## config.mk

```make
export PLATFORM = ihp-sg13g2
export DESIGN_NAME = sdsu_bus_master
export DESIGN_NICKNAME = d
export VERILOG_FILES = /design/src/rtl/sdsu_bus_pkg.sv /design/src/rtl/sdsu_bus_watchdog.sv /design/src/rtl/sdsu_bus_master.sv
export SDC_FILE = /design/constraint.sdc
export NUM_CORES = 1
export LEC_CHECK = 0
export BUFFER_PORTS_ARGS = -buffer_cell sg13g2_buf_4
export CAP_MARGIN = 5
export CELL_PAD_IN_SITES_DETAIL_PLACEMENT = 1
export CELL_PAD_IN_SITES_GLOBAL_PLACEMENT = 2
export CORE_MARGIN = 35
export CORE_UTILIZATION = 30
export CTS_BUF_LIST = sg13g2_buf_8
export CTS_CLUSTER_SIZE = 7
export DETAILED_ROUTE_END_ITERATION = 8
export GPL_ROUTABILITY_DRIVEN = 0
export PLACE_DENSITY_LB_ADDON = 0.05
export SETUP_SLACK_MARGIN = 0.5
export SYNTH_ARGS = -nofsm -noshare
export SYNTH_HDL_FRONTEND = slang
export SYNTH_SLANG_ARGS = --single-unit
```

## constraint.sdc

```tcl
create_clock -name clk -period 1.2 [get_ports clk]
set_input_delay 0 -clock clk [delete_from_list [all_inputs] [get_ports clk]]
set_output_delay 0 -clock clk [all_outputs]
set_load 0.01 [all_outputs]
```

## src/rtl/sdsu_bus_pkg.sv

```systemverilog
// Shared constants and types for the SDSU multiplier bus master.
package sdsu_bus_pkg;

   localparam int DATA_W_DEF  = 32;
   localparam int ADDR_W_DEF  = 5;
   localparam int OP_W_DEF    = 16;
   localparam int TIMEOUT_DEF = 255;

   // Slave register map: 0..2 are control/operand registers, never a product target.
   localparam logic [4:0]  CTRL_ADDR = 5'd0;
   localparam logic [4:0]  OPA_ADDR  = 5'd1;
   localparam logic [4:0]  OPB_ADDR  = 5'd2;
   localparam logic [31:0] GO_CMD    = 32'd1;

   typedef enum logic [2:0] {
      ST_IDLE  = 3'd0,
      ST_WR_A  = 3'd1,
      ST_WR_B  = 3'd2,
      ST_WR_GO = 3'd3,
      ST_ARM   = 3'd4,
      ST_WAIT  = 3'd5,
      ST_RESP  = 3'd6
   } master_state_t;

endpackage

```

## src/rtl/sdsu_bus_watchdog.sv

```systemverilog
// WAIT-phase watchdog: counts enabled cycles and flags the TIMEOUT-th one.
module sdsu_bus_watchdog
   import sdsu_bus_pkg::*;
#(
   parameter int TIMEOUT = TIMEOUT_DEF
) (
   input  logic clk,
   input  logic rst,
   input  logic clear_i,
   input  logic enable_i,
   output logic expire_o
);

   localparam int CNT_W = $clog2(TIMEOUT + 1);

   logic [CNT_W-1:0] cnt_q;

   // expire_o marks the last permitted cycle, so the caller can still let ready win.
   assign expire_o = enable_i && (cnt_q == CNT_W'(TIMEOUT - 1));

   always_ff @(posedge clk) begin
      if (rst) begin
         cnt_q <= '0;
      end else if (clear_i) begin
         cnt_q <= '0;
      end else if (enable_i && !expire_o) begin
         cnt_q <= cnt_q + CNT_W'(1);
      end else begin
         cnt_q <= cnt_q;
      end
   end

endmodule

```

## src/rtl/sdsu_bus_master.sv

```systemverilog
// Bus master that sequences a multiply job on the SDSU slave and returns the product.
module sdsu_bus_master
   import sdsu_bus_pkg::*;
#(
   parameter int DATA_W  = DATA_W_DEF,
   parameter int ADDR_W  = ADDR_W_DEF,
   parameter int OP_W    = OP_W_DEF,
   parameter int TIMEOUT = TIMEOUT_DEF
) (
   input  logic              clk,
   input  logic              rst,
   input  logic              req_valid,
   output logic              req_ready,
   input  logic [OP_W-1:0]   req_a,
   input  logic [OP_W-1:0]   req_b,
   input  logic [ADDR_W-1:0] req_dst,
   output logic              res_valid,
   input  logic              res_ready,
   output logic [DATA_W-1:0] res_data,
   output logic              res_err,
   output logic              valid,
   output logic [ADDR_W-1:0] WAddr,
   output logic [DATA_W-1:0] WData,
   output logic [ADDR_W-1:0] RAddr,
   input  logic [DATA_W-1:0] RData,
   input  logic              ready
);

   master_state_t   state_q;
   logic [OP_W-1:0] b_q;
   logic            wd_expire_s;
   logic            in_wait_s;
   logic            dst_illegal_s;

   assign in_wait_s     = (state_q == ST_WAIT);
   assign dst_illegal_s = (req_dst <= ADDR_W'(OPB_ADDR));

   sdsu_bus_watchdog #(.TIMEOUT(TIMEOUT)) u_watchdog (
      .clk      (clk),
      .rst      (rst),
      .clear_i  (!in_wait_s),
      .enable_i (in_wait_s),
      .expire_o (wd_expire_s)
   );

   // Bus outputs are loaded on the transition into each state so they are valid for that whole state.
   always_ff @(posedge clk) begin
      if (rst) begin
         state_q   <= ST_IDLE;
         b_q       <= '0;
         req_ready <= 1'b1;
         res_valid <= 1'b0;
         res_data  <= '0;
         res_err   <= 1'b0;
         valid     <= 1'b0;
         WAddr     <= '0;
         WData     <= '0;
         RAddr     <= '0;
      end else begin
         case (state_q)
            ST_IDLE: begin
               if (req_valid && req_ready) begin
                  req_ready <= 1'b0;
                  b_q       <= req_b;
                  if (dst_illegal_s) begin
                     state_q   <= ST_RESP;
                     res_valid <= 1'b1;
                     res_err   <= 1'b1;
                     res_data  <= '0;
                  end else begin
                     state_q <= ST_WR_A;
                     valid   <= 1'b1;
                     WAddr   <= ADDR_W'(OPA_ADDR);
                     WData   <= {{(DATA_W-OP_W){1'b0}}, req_a};
                     RAddr   <= req_dst;
                  end
               end
            end
            ST_WR_A: begin
               state_q <= ST_WR_B;
               WAddr   <= ADDR_W'(OPB_ADDR);
               WData   <= {{(DATA_W-OP_W){1'b0}}, b_q};
            end
            ST_WR_B: begin
               state_q <= ST_WR_GO;
               WAddr   <= ADDR_W'(CTRL_ADDR);
               WData   <= DATA_W'(GO_CMD);
            end
            ST_WR_GO: begin
               // Start bit stays on WData with the strobe low for one cycle.
               state_q <= ST_ARM;
               valid   <= 1'b0;
               WAddr   <= ADDR_W'(CTRL_ADDR);
               WData   <= DATA_W'(GO_CMD);
            end
            ST_ARM: begin
               state_q <= ST_WAIT;
               WData   <= '0;
            end
            ST_WAIT: begin
               if (ready) begin
                  state_q   <= ST_RESP;
                  res_valid <= 1'b1;
                  res_data  <= RData;
                  res_err   <= 1'b0;
               end else if (wd_expire_s) begin
                  state_q   <= ST_RESP;
                  res_valid <= 1'b1;
                  res_data  <= '0;
                  res_err   <= 1'b1;
               end
            end
            ST_RESP: begin
               if (res_ready) begin
                  state_q   <= ST_IDLE;
                  res_valid <= 1'b0;
                  res_data  <= '0;
                  res_err   <= 1'b0;
                  RAddr     <= '0;
                  req_ready <= 1'b1;
               end
            end
            default: begin
               state_q   <= ST_IDLE;
               req_ready <= 1'b1;
               res_valid <= 1'b0;
               res_data  <= '0;
               res_err   <= 1'b0;
               valid     <= 1'b0;
               WAddr     <= '0;
               WData     <= '0;
               RAddr     <= '0;
            end
         endcase
      end
   end

endmodule

```

==> out/metrics.cfg <==
[placement]
dp_hpwl_um = 16900
place_inst = 666
pre_cts_slack_ns = -0.0241
port_buffers = 132

[detailed_routing]
vias = 3773
drt-pass1-iter-count = 4
wl_per_cell_um = 27.6
ant_nets = 0
wirelength_um = 21700
via_per_inst = 4.79
drt_iter0_drc = 101
drc_errors = 0

[global_route]
grt_use_total_pct = 5.47
grt_max_degree = 17
grt_overflow = 0
grt_antenna_before_repair = 0
grt_pass1_wl_um = 31300
grt_pass1_vias = 4363

[floorplanning]
die_x_um = 228
die_area_um2 = 52000
fp.dieH_um = 228
tap_cells = 0
start_util_pct = 30.6
coreArea_um2 = 24500
row_count = 41
pin_count = 152

[layout]
finalNonFillerCells = 788
area_delta_synth_final_pct = 71.2
n_antenna_cell = 0
nets = 849
finish.utilization_pct = 52.4
drive_above_1_share_pct = 34.1
final_common_cell = buf_4
layout_common_cells = buf_4, tiehi, dfrbpq_1, dlygate4sd3_1, buf_1

[synth]
yosysWarnings = 1
syn_area_per_cell_um2 = 18.0
syn_area_um2 = 7490
ys_seq_elements = 86
synth_cell_types = 35
ys_seq_area_share_pct = 56.3
netlist_instances = 416
synthFlopType = dfrbpq_1

[status]
violations = fanout limit
status = finished with violations

[flow_run]
maxCapViolCount = 0

[sta]
report.final.slew_viol_count = 0
setup_ws_ns = 0.0149
drv_fanout = 1
setup_viol = 0
tightest_slew_ns = 0.257
relSlewSlack_pct = 89.8
worst_clock_skew_ns = 0.00418
hold_ws_ns = 0.0390
fin_crit_sh_pct = 98.8
max_freq_mhz = 844
timing_hold_violations_final = 0
fin_crit_ns = 1.19
rsz0062_at_grt = yes

[cts]
cts_made_buffers = 17
insertion_delay_ns = 0.24
clk_pin_slew_ns = 0.03
cts_tree = done
cts-htree-levels = 4
cts_buffer_depth = 2
clock_sink_count = 86
clock-root-buffer = buf_8

[worst_setup_path]
critical_path.max_stage_delay_ns = 0.21
critical-path-slowest-cell = or4_1
startpoint = u_watchdog.cnt_q[6]$_SDFFE_PP0P_
r2r_start = u_watchdog.cnt_q[6]$_SDFFE_PP0P_
worstPathRequired_ns = 1.32
cp_cell_sequence = nand4_1 > or4_1 > a22oi_1 > buf_2 > mux2_2 > and4_1
cp_data_arrival_time_ns = 1.30
critPathLaunchType = register
worstSetupPathType = register to register
cp_max_fo = 4
critPathCaptureType = register

[power_and_ir_drop]
p_per_area_nw_per_um2 = 676
power.leakage_uw = 0.774
total_power_uw = 8670
vdd_drop_max_mv = 11.5

[min_path]
min_from = req_dst[3]
worstHoldPathType = primary input to register

[worst max-delay path: cells and delay by family, from the launching register on]
kind / cells / cell delay [ns]
flops: 1 / 0.18
compound gates: 1 / 0.12
mux: 1 / 0.19
buf+inv: 1 / 0.14
simple gates: 3 / 0.44
[routing by layer]
metal / GRT usage (%) / routed length (um)
Metal3: 9.02 / 9630
Metal5: 0 / 0
Metal2: 13.3 / 12000
Metal4: 0 / 58
[repair_timing]
item | CTS | global route
pin swaps | 11 | 36
endpoints found under the setup margin | 86 | 87
hold endpoints to repair | 53 | 0
resized for setup | 56 | 65
hold buffers | 53 | 0
setup buffers | 27 | 10
[sequential cells by signal (all words and copies together) (netlist names)]
name	count
res_err	1
b_q	16
res_valid	1
valid	1
WAddr	2
res_data	32
RAddr	5
WData	16
req_ready	1
u_watchdog.cnt_q	8
state_q	3
[through the flow]
step	cell area (um^2)	setup TNS [ns]
2_1_floorplan	8330	0
3_3_place_gp	10300	0
3_5_place_dp	10300	-0.222
4_1_cts	12300	0
5_1_grt	12800	-2.12
6_report	12800	0
[cell usage after synthesis (3+ instances only)]
cell type	count	share of area, %
buf_8	9	2.8
nand3_1	19	2.3
xor2_1	3	0.58
nand2_1	62	6.0
buf_1	30	2.9
nor3_1	3	0.36
mux2_1	15	3.6
dfrbpq_1	86	56
nand2b_1	4	0.48
a21o_1	33	5.6
buf_2	6	0.73
xnor2_1	5	0.97
o21ai_1	24	2.9
a22oi_1	7	1.0
and2_1	34	4.1
nor2_1	21	2.0
a21oi_1	26	3.1
inv_1	8	0.58
[final cells by class]
cell class              count  area (um^2)
clock buffers              17          401
clock inverters            15         81.6
fillers                  1608        11700
inverters                   8         56.2
multi-input cells         274         2970
flip-flops and latches     86         4220
tie cells                 105          762
repair buffers            283         4320
[kinds of logic (layout without fill, tap and decap cells)]
logic type / after synthesis / count (layout) / share of synthesized area (%)
flip-flops: 86 / 86 / 56.3
XOR/XNOR: 8 / 8 / 1.55
AND/OR/NAND/NOR: 157 / 157 / 17.6
AO/OA/AOI/OAI: 93 / 93 / 13.2
buffers and inverters: 54 / 323 / 7.24
multiplexers: 16 / 16 / 3.90
other: 2 / 105 / 0.194
[report_power, final]
part | switching [uW] | internal [uW]
clock network | 786 | 1070
logic | 936 | 1490
registers | 120 | 4270
total | 1840 | 6830
[worst paths after layout]
check,to,slack [ns],cells after the start
worst max-delay path,state_q[1]$_SDFFE_PP0P_,0.01,6
worst max register to register,state_q[1]$_SDFFE_PP0P_,0.01,6
worst min-delay path,RAddr[3]$_SDFFE_PP0P_,0.04,4
worst min register to register,WData[5]$_SDFFE_PP0P_,0.29,2
Power figures use the tool's default switching activity.
